--- src/rtl/vga_timing_gen.sv ---
// vga_timing_gen
//    Parametrised video timing generator for the TinyVGA PMOD path.
//    Produces beam counters, sync pulses, display enable, line/frame
//    strobes, a frame counter and a delayed copy of sync/enable that
//    lines up with a pipelined pixel datapath.
//
// Ports
//    clk           in   pixel-domain clock
//    reset         in   synchronous, active-high
//    pix_en        in   advance enable; everything steps only when high
//    hpos, vpos    out  beam position (POS_W bits)
//    hsync, vsync  out  sync levels, asserted level set by *_SYNC_POL
//    display_on    out  position lies inside the visible area
//    line_start    out  one-clk pulse on the step that lands on hpos=0
//    frame_start   out  one-clk pulse on the step that lands on (0,0)
//    frame_count   out  frames started since reset, first frame = 0
//    hsync_d, vsync_d, display_on_d
//                  out  sync/enable delayed by PIPE_DELAY pix_en steps
//
// state | meaning
// ------+--------------------------------------------------------------
// (none)  pure counter datapath; reset parks the beam at (H_MAX,V_MAX)
//         so the first step lands on (0,0) and starts frame 0.

module vga_timing_gen #(
   parameter int H_DISPLAY  = 640,
   parameter int H_FRONT    = 16,
   parameter int H_SYNC     = 96,
   parameter int H_BACK     = 48,
   parameter int V_DISPLAY  = 480,
   parameter int V_BOTTOM   = 10,
   parameter int V_SYNC     = 2,
   parameter int V_TOP      = 33,
   parameter int H_SYNC_POL = 0,
   parameter int V_SYNC_POL = 0,
   parameter int POS_W      = 10,
   parameter int FRAME_W    = 12,
   parameter int PIPE_DELAY = 0
) (
   input  logic               clk,
   input  logic               reset,
   input  logic               pix_en,
   output logic [POS_W-1:0]   hpos,
   output logic [POS_W-1:0]   vpos,
   output logic               hsync,
   output logic               vsync,
   output logic               display_on,
   output logic               line_start,
   output logic               frame_start,
   output logic [FRAME_W-1:0] frame_count,
   output logic               hsync_d,
   output logic               vsync_d,
   output logic               display_on_d
);

   localparam int H_TOTAL = H_DISPLAY + H_FRONT + H_SYNC + H_BACK;
   localparam int V_TOTAL = V_DISPLAY + V_BOTTOM + V_SYNC + V_TOP;

   localparam logic [POS_W-1:0] H_MAX    = POS_W'(H_TOTAL - 1);
   localparam logic [POS_W-1:0] V_MAX    = POS_W'(V_TOTAL - 1);
   localparam logic [POS_W-1:0] H_DISP   = POS_W'(H_DISPLAY);
   localparam logic [POS_W-1:0] V_DISP   = POS_W'(V_DISPLAY);
   localparam logic [POS_W-1:0] HS_FIRST = POS_W'(H_DISPLAY + H_FRONT);
   localparam logic [POS_W-1:0] HS_LAST  = POS_W'(H_DISPLAY + H_FRONT + H_SYNC - 1);
   localparam logic [POS_W-1:0] VS_FIRST = POS_W'(V_DISPLAY + V_BOTTOM);
   localparam logic [POS_W-1:0] VS_LAST  = POS_W'(V_DISPLAY + V_BOTTOM + V_SYNC - 1);

   localparam logic HS_ON = (H_SYNC_POL != 0);
   localparam logic VS_ON = (V_SYNC_POL != 0);

   logic [POS_W-1:0] h_nxt;
   logic [POS_W-1:0] v_nxt;
   logic             h_wrap;
   logic             f_wrap;
   logic             hs_nxt;
   logic             vs_nxt;
   logic             de_nxt;

   // Sync and enable are decoded from the next position and registered
   // alongside it, so they always describe the position on hpos/vpos.
   always_comb begin
      h_wrap = (hpos == H_MAX);
      f_wrap = h_wrap && (vpos == V_MAX);
      h_nxt  = h_wrap ? '0 : hpos + POS_W'(1);
      v_nxt  = vpos;
      if (h_wrap) begin
         v_nxt = (vpos == V_MAX) ? '0 : vpos + POS_W'(1);
      end
      hs_nxt = ((h_nxt >= HS_FIRST) && (h_nxt <= HS_LAST)) ? HS_ON : ~HS_ON;
      vs_nxt = ((v_nxt >= VS_FIRST) && (v_nxt <= VS_LAST)) ? VS_ON : ~VS_ON;
      de_nxt = (h_nxt < H_DISP) && (v_nxt < V_DISP);
   end

   always_ff @(posedge clk) begin
      if (reset) begin
         hpos        <= H_MAX;
         vpos        <= V_MAX;
         hsync       <= ~HS_ON;
         vsync       <= ~VS_ON;
         display_on  <= 1'b0;
         line_start  <= 1'b0;
         frame_start <= 1'b0;
         frame_count <= '1;
      end else if (pix_en) begin
         hpos        <= h_nxt;
         vpos        <= v_nxt;
         hsync       <= hs_nxt;
         vsync       <= vs_nxt;
         display_on  <= de_nxt;
         line_start  <= h_wrap;
         frame_start <= f_wrap;
         if (f_wrap) begin
            frame_count <= frame_count + FRAME_W'(1);
         end
      end else begin
         // position held: strobes must not repeat
         line_start  <= 1'b0;
         frame_start <= 1'b0;
      end
   end

   generate
      if (PIPE_DELAY == 0) begin : g_no_delay
         assign hsync_d      = hsync;
         assign vsync_d      = vsync;
         assign display_on_d = display_on;
      end else begin : g_delay
         localparam logic [2:0] STAGE_RST = {~HS_ON, ~VS_ON, 1'b0};

         logic [2:0] stage [PIPE_DELAY];

         always_ff @(posedge clk) begin
            if (reset) begin
               for (int i = 0; i < PIPE_DELAY; i++) begin
                  stage[i] <= STAGE_RST;
               end
            end else if (pix_en) begin
               stage[0] <= {hsync, vsync, display_on};
               for (int i = 1; i < PIPE_DELAY; i++) begin
                  stage[i] <= stage[i-1];
               end
            end
         end

         assign hsync_d      = stage[PIPE_DELAY-1][2];
         assign vsync_d      = stage[PIPE_DELAY-1][1];
         assign display_on_d = stage[PIPE_DELAY-1][0];
      end
   endgenerate

endmodule

--- config.mk ---
export PLATFORM = ihp-sg13g2
export DESIGN_NAME = vga_timing_gen
export DESIGN_NICKNAME = d
export VERILOG_FILES = /design/src/rtl/vga_timing_gen.sv
export SDC_FILE = /design/constraint.sdc
export NUM_CORES = 1
export LEC_CHECK = 0
export BUFFER_PORTS_ARGS = -buffer_cell sg13g2_buf_2
export CAP_MARGIN = 10
export CORE_MARGIN = 20
export CORE_UTILIZATION = 35
export CTS_BUF_LIST = sg13g2_buf_4
export DETAILED_ROUTE_END_ITERATION = 10
export SLEW_MARGIN = 20
export SYNTH_ARGS = -nofsm -noshare
export SYNTH_HDL_FRONTEND = slang
export SYNTH_SLANG_ARGS = --single-unit
--- constraint.sdc ---
create_clock -name clk -period 2 [get_ports clk]
set_input_delay 0.4 -clock clk [delete_from_list [all_inputs] [get_ports clk]]
set_output_delay 0.4 -clock clk [all_outputs]
set_load 0.05 [all_outputs]
==> results.cfg, run 1 <==
[sta]
rsz0062_at_grt = false
tns_ns = 0
timing.final.crit_share_pct = 78.4
post-route-min-period_ns = 1.57
tightest_slew_ns = 0.262
fanout_violations = 0
hold_viol_final = 0
drv_slew = 0
finalSetupViolCount = 0
fmax_mhz = 638
timing.slew.headroom_pct = 89.5
layout_setup_ws_ns = 0.432
hold_slack_ns = 0.349
finalClockSkew_ns = 0.00623

[cells_and_area]
drive_above_1_share_pct = 16.1
synthToLayoutAreaGrowth_pct = 21.0
register_area_um2 = 1810
fillers = 639
num_antenna_cells = 0
multi_input_area_um2 = 1820
final_cell_area_um2 = 4630
final_nets = 338
finish.utilization_pct = 45.2

[floorplanning]
pin_count = 43
nWellTaps = 0
coreArea_um2 = 10200
die_h_um = 145
die-area_um2 = 20900
die_w_um = 145
num_rows = 26
initial_core_util_pct = 37.4

[global_routing]
grt_max_degree = 9
grt_overflow = 0
top_usage_layer = Metal2
gr-usage-metal3_pct = 8.08
antenna_found_initial = 0
grt_pass1_vias = 1953
grtUsagemetal4_pct = 0
grt_use_metal2_pct = 13.6
grt_pass1_wl_mm = 12.2
grt_usage_pct = 5.25

[clock_network]
hold_buffers = 0
cts.clk_slew.worst_paths_ns = 0.04
cts-root-buf = buf_4
clockBufferDepth = 2
cts_made_buffers = 9
htree_levels = 3
clk_latency_ns = 0.23
cts.sinks = 37
cts_tree = done
postCtsSetupBuffers = 0
cts_resized = 0

[synth]
syn_area_um2 = 3820
yosys-top-cells-count = dfrbpq_1 (37), nand2_1 (27), nor2_1 (20)
synth_top_area_share_pct = 47.4
ys_types = 30
syn_area_per_cell_um2 = 15.8
yosys_warnings = 1
ys_seq_elements = 37
yosysSeqAreaShare_pct = 47.4
yosysMostFrequentCell = dfrbpq_1
syn_inst = 242
ys.flop_type = dfrbpq_1
synth_top_area_cell = dfrbpq_1
synthTopCellsByArea = dfrbpq_1 (47%), nand2_1 (5.1%), xnor2_1 (4.6%)

[power]
pwr-share-clk_pct = 17.3
p_sw_uw = 593
ir_drop_mv = 4.45
switching_share_pct = 29.7
seqPwrFrac_pct = 55.9
leakage_uw = 0.368
combPwrFrac_pct = 26.8
p_per_area_nw_per_um2 = 432
p_int_uw = 1410

[setup_path]
reg2reg_from = hpos[3]
crit_path_end_kind = flip-flop
crit_type = flip-flop to flip-flop
cp_max_fo = 8
reg2reg_slack_ns = 0.43
start_kind = flip-flop
arrival_ns = 1.68
reg2reg_to = frame_count[7]
rr_worst_depth = 5
cp.required_ns = 2.11

[job]
maxCapViolCount = 0

[detailed_routing]
drc_errors = 0
wl_metal3_mm = 3.45
drt-metal2-wl_mm = 4.21
drtIter0Drc = 150
wl_metal4_um = 107
firstDrtPassIters = 4
via_count = 1899
postRouteAntennaNets = 0
wirelength_mm = 7.76
vias_per_cell = 5.65
wl_per_cell_um = 23.1

[worst_hold_path]
hold_path_class = flip-flop to flip-flop
hp-start = hsync
hold_depth = 2
hold_end = hsync

[placement]
dpl-instance-area_um2 = 4480
place.gp.congestion = 0.510
io_buffers = 42
place_ws_ns = 0.349
hpwl_mm = 6.02

[outcome]
outcome = finished, final reports clean
power by group through the flow:
stage	logic [uW]	registers, uW	clock network, uW
floorplan	270	1250	0
global placement	533	1130	0
detailed placement	538	1130	0
CTS	540	1120	361
global route	581	1130	390
finish	536	1120	346
worst max-delay path by stage:
stage / from / endpoint / cells past startpoint
floorplan: hpos[3] / frame_count[7] / 7
global placement: pix_en / vpos[2] / 8
finish: hpos[3] / frame_count[7] / 5
detailed placement: pix_en / vpos[2] / 8
global route: hpos[6] / vsync / 6
CTS: hpos[3] / frame_count[10] / 5
area by class of cell:
type | count | share of cell area [%]
inverters | 12 | 1.45
clock inverters | 3 | 0.353
multi-input cells | 178 | 39.4
flip-flops and latches | 37 | 39.2
repair buffers | 60 | 11.1
clock buffers | 9 | 2.82
tie cells | 37 | 5.80
metal layers:
metal,vias to the layer above,share of wire (%)
Metal1,1034,-
Metal2,844,54
Metal4,0,1.4
Metal5,-,0
Metal3,21,44
placed cells by master (no fill, tap or decap), types with 2 or more instances in the layout:
cell	count
xor2_1	2
nand3_1	7
mux2_1	6
nor2b_1	3
and2_1	8
a21oi_1	7
xnor2_1	12
buf_1	18
and3_1	2
o21ai_1	14
tiehi	37
or4_1	2
a22oi_1	2
and4_1	6
buf_4	9
or2_1	8
nor3_1	14
nor2_1	20
inv_1	14
dfrbpq_1	37
a21o_1	5
nand2_1	27
or3_1	2
buf_2	42
nor4_1	11
nand4_1	14
a221oi_1	3
critical path: stages, from the launching register on:
cell,delay (ns)
dfrbpq_1,0.27
and4_1,0.29
nand4_1,0.19
or4_1,0.37
nor3_1,0.14
mux2_1,0.19
logic make-up after synthesis:
family                 share of synthesized area, %
AND/OR/NAND/NOR                                31.1
XOR/XNOR                                       5.31
flip-flops                                     47.4
buffers and inverters                          4.79
other                                         0.190
AO/OA/AOI/OAI                                  8.35
multiplexers                                   2.85
registers in the layout, indices dropped and copies added (netlist names):
signal       count
frame_count     12
hpos            10
vpos            10
display_on       1
frame_start      1
hsync            1
line_start       1
vsync            1
stage by stage:
step	cells	total power, uW
floorplan	278	1520
global placement	324	1660
detailed placement	324	1670
CTS	336	2020
global route	336	2100
finish	336	2000
(Power assumes the default switching activity.)
==> run 2, diff against run 1 <==
clock period = 1.55 ns   (was 2 ns; I/O delays follow)
==> run 2 against run 1 <==
Critical path type unchanged. Clock power increased by 36%. Flip-flop and latch count stayed put. Clock-buffer cell count unchanged.
==> results.cfg, run 2 (same netlist as run 1, synthesis figures left out) <==
[sta]
tns_ns = 0
fmax_mhz = 728
tightest_slew_ns = 0.257
finalClockSkew_ns = 0.00597
hold_viol_final = 0
timing.slew.headroom_pct = 89.8
finalSetupViolCount = 0
rsz0062_at_grt = false
timing.final.crit_share_pct = 88.7
drv_slew = 0
post-route-min-period_ns = 1.37
fanout_violations = 0

[detailed_routing]
wl_metal4_um = 79
drtIter0Drc = 114
drt-metal2-wl_mm = 4.29
wl_per_cell_um = 21.9
drc_errors = 0
wl_metal3_mm = 3.26
vias_per_cell = 5.51
wirelength_mm = 7.64
firstDrtPassIters = 4
postRouteAntennaNets = 0
via_count = 1917

[global_routing]
grt_overflow = 0
grt_pass1_vias = 2020
grt_pass1_wl_mm = 12.5
grt_max_degree = 9
antenna_found_initial = 0
grt_usage_pct = 5.24

[floorplanning]
pin_count = 43
num_rows = 26
initial_core_util_pct = 37.4
die_w_um = 145
nWellTaps = 0
coreArea_um2 = 10200
die_h_um = 145
die-area_um2 = 20900

[cells_and_area]
final_nets = 346
synthToLayoutAreaGrowth_pct = 23.7
mostFrequentLayoutCell = buf_2
top_register = frame_count
layout_common_cells = buf_2 (43), tiehi (37), dfrbpq_1 (33)
num_antenna_cells = 0
final_cell_area_um2 = 4730
drive_above_1_share_pct = 17.5
largest_reg_flops = 12
reg_top3 = frame_count (12), hpos (10), vpos (10)
finish.utilization_pct = 46.2

[clock_network]
cts.clk_slew.worst_paths_ns = 0.05
cts_tree = done
htree_levels = 3
postCtsSetupBuffers = 0
cts_resized = 0
clk_latency_ns = 0.23
cts.sinks = 37
cts-root-buf = buf_4
hold_buffers = 0
cts_made_buffers = 9
clockBufferDepth = 2

[setup_path]
critPathSlowestCell = dfrbpq_1
cp_cell_sequence = nor4_1, nand4_1, buf_1, a21o_1, a221oi_1, a21o_1
rr_worst_depth = 6
crit_type = flip-flop to flip-flop
crit_path_end_kind = flip-flop
arrival_ns = 1.49
cp_max_fo = 7
cpMostUsedCell = a21o_1
cp.required_ns = 1.67
slowest_delay_ns = 0.24
start_kind = flip-flop

[power]
power_uw = 2620
leakage_uw = 0.358
ir_drop_mv = 3.89
p_per_area_nw_per_um2 = 555

[placement]
place.gp.congestion = 0.505
dpl-instance-area_um2 = 4540
hpwl_mm = 6.12
io_buffers = 42

[worst_hold_path]
hold_path_class = input pin to flip-flop
hold_depth = 2

[outcome]
outcome = finished, final reports clean

[job]
maxCapViolCount = 0
## run 2: cell count changes in the layout (fill, tap and decap cells not counted)
cell	change
buf_2	+1
dfrbpq_1	-4
buf_1	+5
dfrbpq_2	+4
buf_4	+2
inv_1	+4
## run 2: final timing paths
check	endpoint	slack, ns	startpoint
worst max-delay path	display_on	0.18	vpos[1]
worst min-delay path	vpos[4]	0.28	reset
worst max register to register	display_on	0.18	vpos[1]
worst min register to register	frame_count[5]	0.35	frame_count[4]
## run 2: where the power goes
group          internal (uW)  switching, uW
registers               1370           68.9
clock network            227            243
logic                    248            470
total                   1840            782
## run 2: final cells by class
type	instances	area [um2]
clock buffer	9	131
clock inverter	7	38.1
fill	649	5500
inverter	12	67.1
multi-input combinational	178	1820
sequential	37	1820
tie	37	269
timing repair buffer	68	586
## run 2: critical path: cells and delay by family, from the launching register on
family          cells  cell delay (ns)
simple gates        2             0.39
compound gates      3             0.48
buf+inv             1             0.14
flops               1             0.24
## run 2: stage by stage
stage / instances / hold slack [ns] / setup slack (ns)
2_1_floorplan: 278 / 0.402 / 0.0277
3_3_place_gp: 330 / 0.334 / 0.171
3_5_place_dp: 330 / 0.345 / 0.132
4_1_cts: 346 / 0.274 / 0.136
5_1_grt: 348 / 0.264 / 0.00218
6_report: 348 / 0.282 / 0.176
## run 2: layer usage
metal   part of all wire, %  global-route usage (%)
Metal2                   56                    13.6
Metal3                   43                    8.03
Metal4                  1.0                       0
Metal5                0.092                       0
==> run 3, diff against run 2 <==
CORE_MARGIN = not set   (was 20)
clock period = 1.5 ns   (was 1.55 ns; I/O delays follow)
==> run 3 against run 2 <==
Flip-flop and latch count unchanged. Clock power is 3% higher. Worst setup slack worse by 0.051 ns. Hold slack better by 0.0045 ns. Clock skew increased by 0.0050 ns. Core utilization shrank 1.2 points. Combinational power increased by 4.5%.
==> results.cfg, run 3 (same netlist as run 1, synthesis figures left out) <==
[outcome]
outcome = finished, final reports clean

[detailed_routing]
firstDrtPassIters = 4
vias_per_cell = 5.52
wl_per_cell_um = 21.9
via_count = 1947
postRouteAntennaNets = 0
drtIter0Drc = 164
wirelength_mm = 7.73
drc_errors = 0

[global_routing]
grt_overflow = 0
grt_pass1_wl_mm = 12.7
grt_max_degree = 9
antenna_found_initial = 0
grt_pass1_vias = 2051
grt_usage_pct = 5.84

[cells_and_area]
final_nets = 351
largest_reg_flops = 12
drive_above_1_share_pct = 19.3
register_area_um2 = 1830
top_register = frame_count
final_cell_area_um2 = 4790
finish.utilization_pct = 45.1
mostFrequentLayoutCell = buf_2
multi_input_area_um2 = 1840
fillers = 682
layout_common_cells = buf_2 (44), tiehi (37), dfrbpq_1 (29)
num_antenna_cells = 0
finalNonFillerCells = 353
reg_top3 = frame_count (12), hpos (10), vpos (10)
synthToLayoutAreaGrowth_pct = 25.2

[floorplanning]
pin_count = 43
die_w_um = 140
die-area_um2 = 19500
num_rows = 27
die_h_um = 140
coreArea_um2 = 10600
initial_core_util_pct = 36.0
nWellTaps = 0

[setup_path]
crit_path_end_kind = flip-flop
critPathSlowestCell = or4_2
slowest_delay_ns = 0.36
cp_cell_sequence = nor2b_1, nand4_1, or4_2, nor3_1, mux2_1
crit_type = flip-flop to flip-flop
cp.required_ns = 1.61
cp_max_fo = 8
start_kind = flip-flop
arrival_ns = 1.48

[clock_network]
clockBufferDepth = 2
htree_levels = 3
cts-root-buf = buf_4
cts_tree = done
clk_latency_ns = 0.23
cts_made_buffers = 9
hold_buffers = 0
cts.clk_slew.worst_paths_ns = 0.04
cts.sinks = 37

[sta]
drv_slew = 0
rsz0062_at_grt = false
post-route-min-period_ns = 1.38
hold_viol_final = 0
timing.slew.headroom_pct = 90.8
finalSetupViolCount = 0
fmax_mhz = 727
hold_slack_ns = 0.286
timing.final.crit_share_pct = 91.7
finalClockSkew_ns = 0.0110
fanout_violations = 0
tightest_slew_ns = 0.231

[placement]
hpwl_mm = 6.13
dpl-instance-area_um2 = 4590
place_inst = 336
place.gp.congestion = 0.471
io_buffers = 42

[worst_hold_path]
hold_path_class = input pin to flip-flop

[power]
power_uw = 2710
leakage_uw = 0.379
p_per_area_nw_per_um2 = 567
ir_drop_mv = 5.50

[job]
maxCapViolCount = 0
-- run 3: path summary, 6_finish.rpt --
kind,start,endpoint,slack (ns),cells after the start
setup reg to reg,vpos[9],frame_count[10],0.12,5
setup / recovery,vpos[9],frame_count[10],0.12,5
hold reg to reg,hsync,hsync,0.35,2
hold / removal,reset,hpos[4],0.29,2
-- run 3: final cells by class --
cell class	instances	share of cell area (%)
timing repair buffer	73	12.9
clock inverter	7	0.795
multi-input combinational	178	38.4
inverter	12	1.40
clock buffer	9	2.73
tie	37	5.61
sequential	37	38.1
-- run 3: per-layer routing --
metal / up-vias / GRT usage, % / routed length, um
Metal5: - / 0 / 32
Metal4: 4 / 0 / 199
Metal3: 32 / 8.72 / 3260
Metal2: 841 / 15.4 / 4230
Metal1: 1070 / - / -
-- run 3: where the power goes --
group          internal, uW  total [uW]  switching, uW
combinational           261         751            491
sequential             1410        1480           68.3
clock                   234         482            247
-- run 3: worst max-delay path: cells and delay by family (launching register included) --
kind	cells	cell delay (ns)
mux	1	0.18
simple gates	4	0.83
flops	1	0.25
-- run 3: repair_timing --
action,4_1_cts,5_1_grt
setup buffers,0,1
gates resized for setup,0,3
endpoints found under the setup margin,0,8
-- run 3: metrics by stage --
step	setup TNS, ns	setup slack [ns]
2_1_floorplan	-0.00626	-0.00237
3_3_place_gp	0	0.138
3_5_place_dp	0	0.0874
4_1_cts	0	0.0668
5_1_grt	0	0.0192
6_report	0	0.124
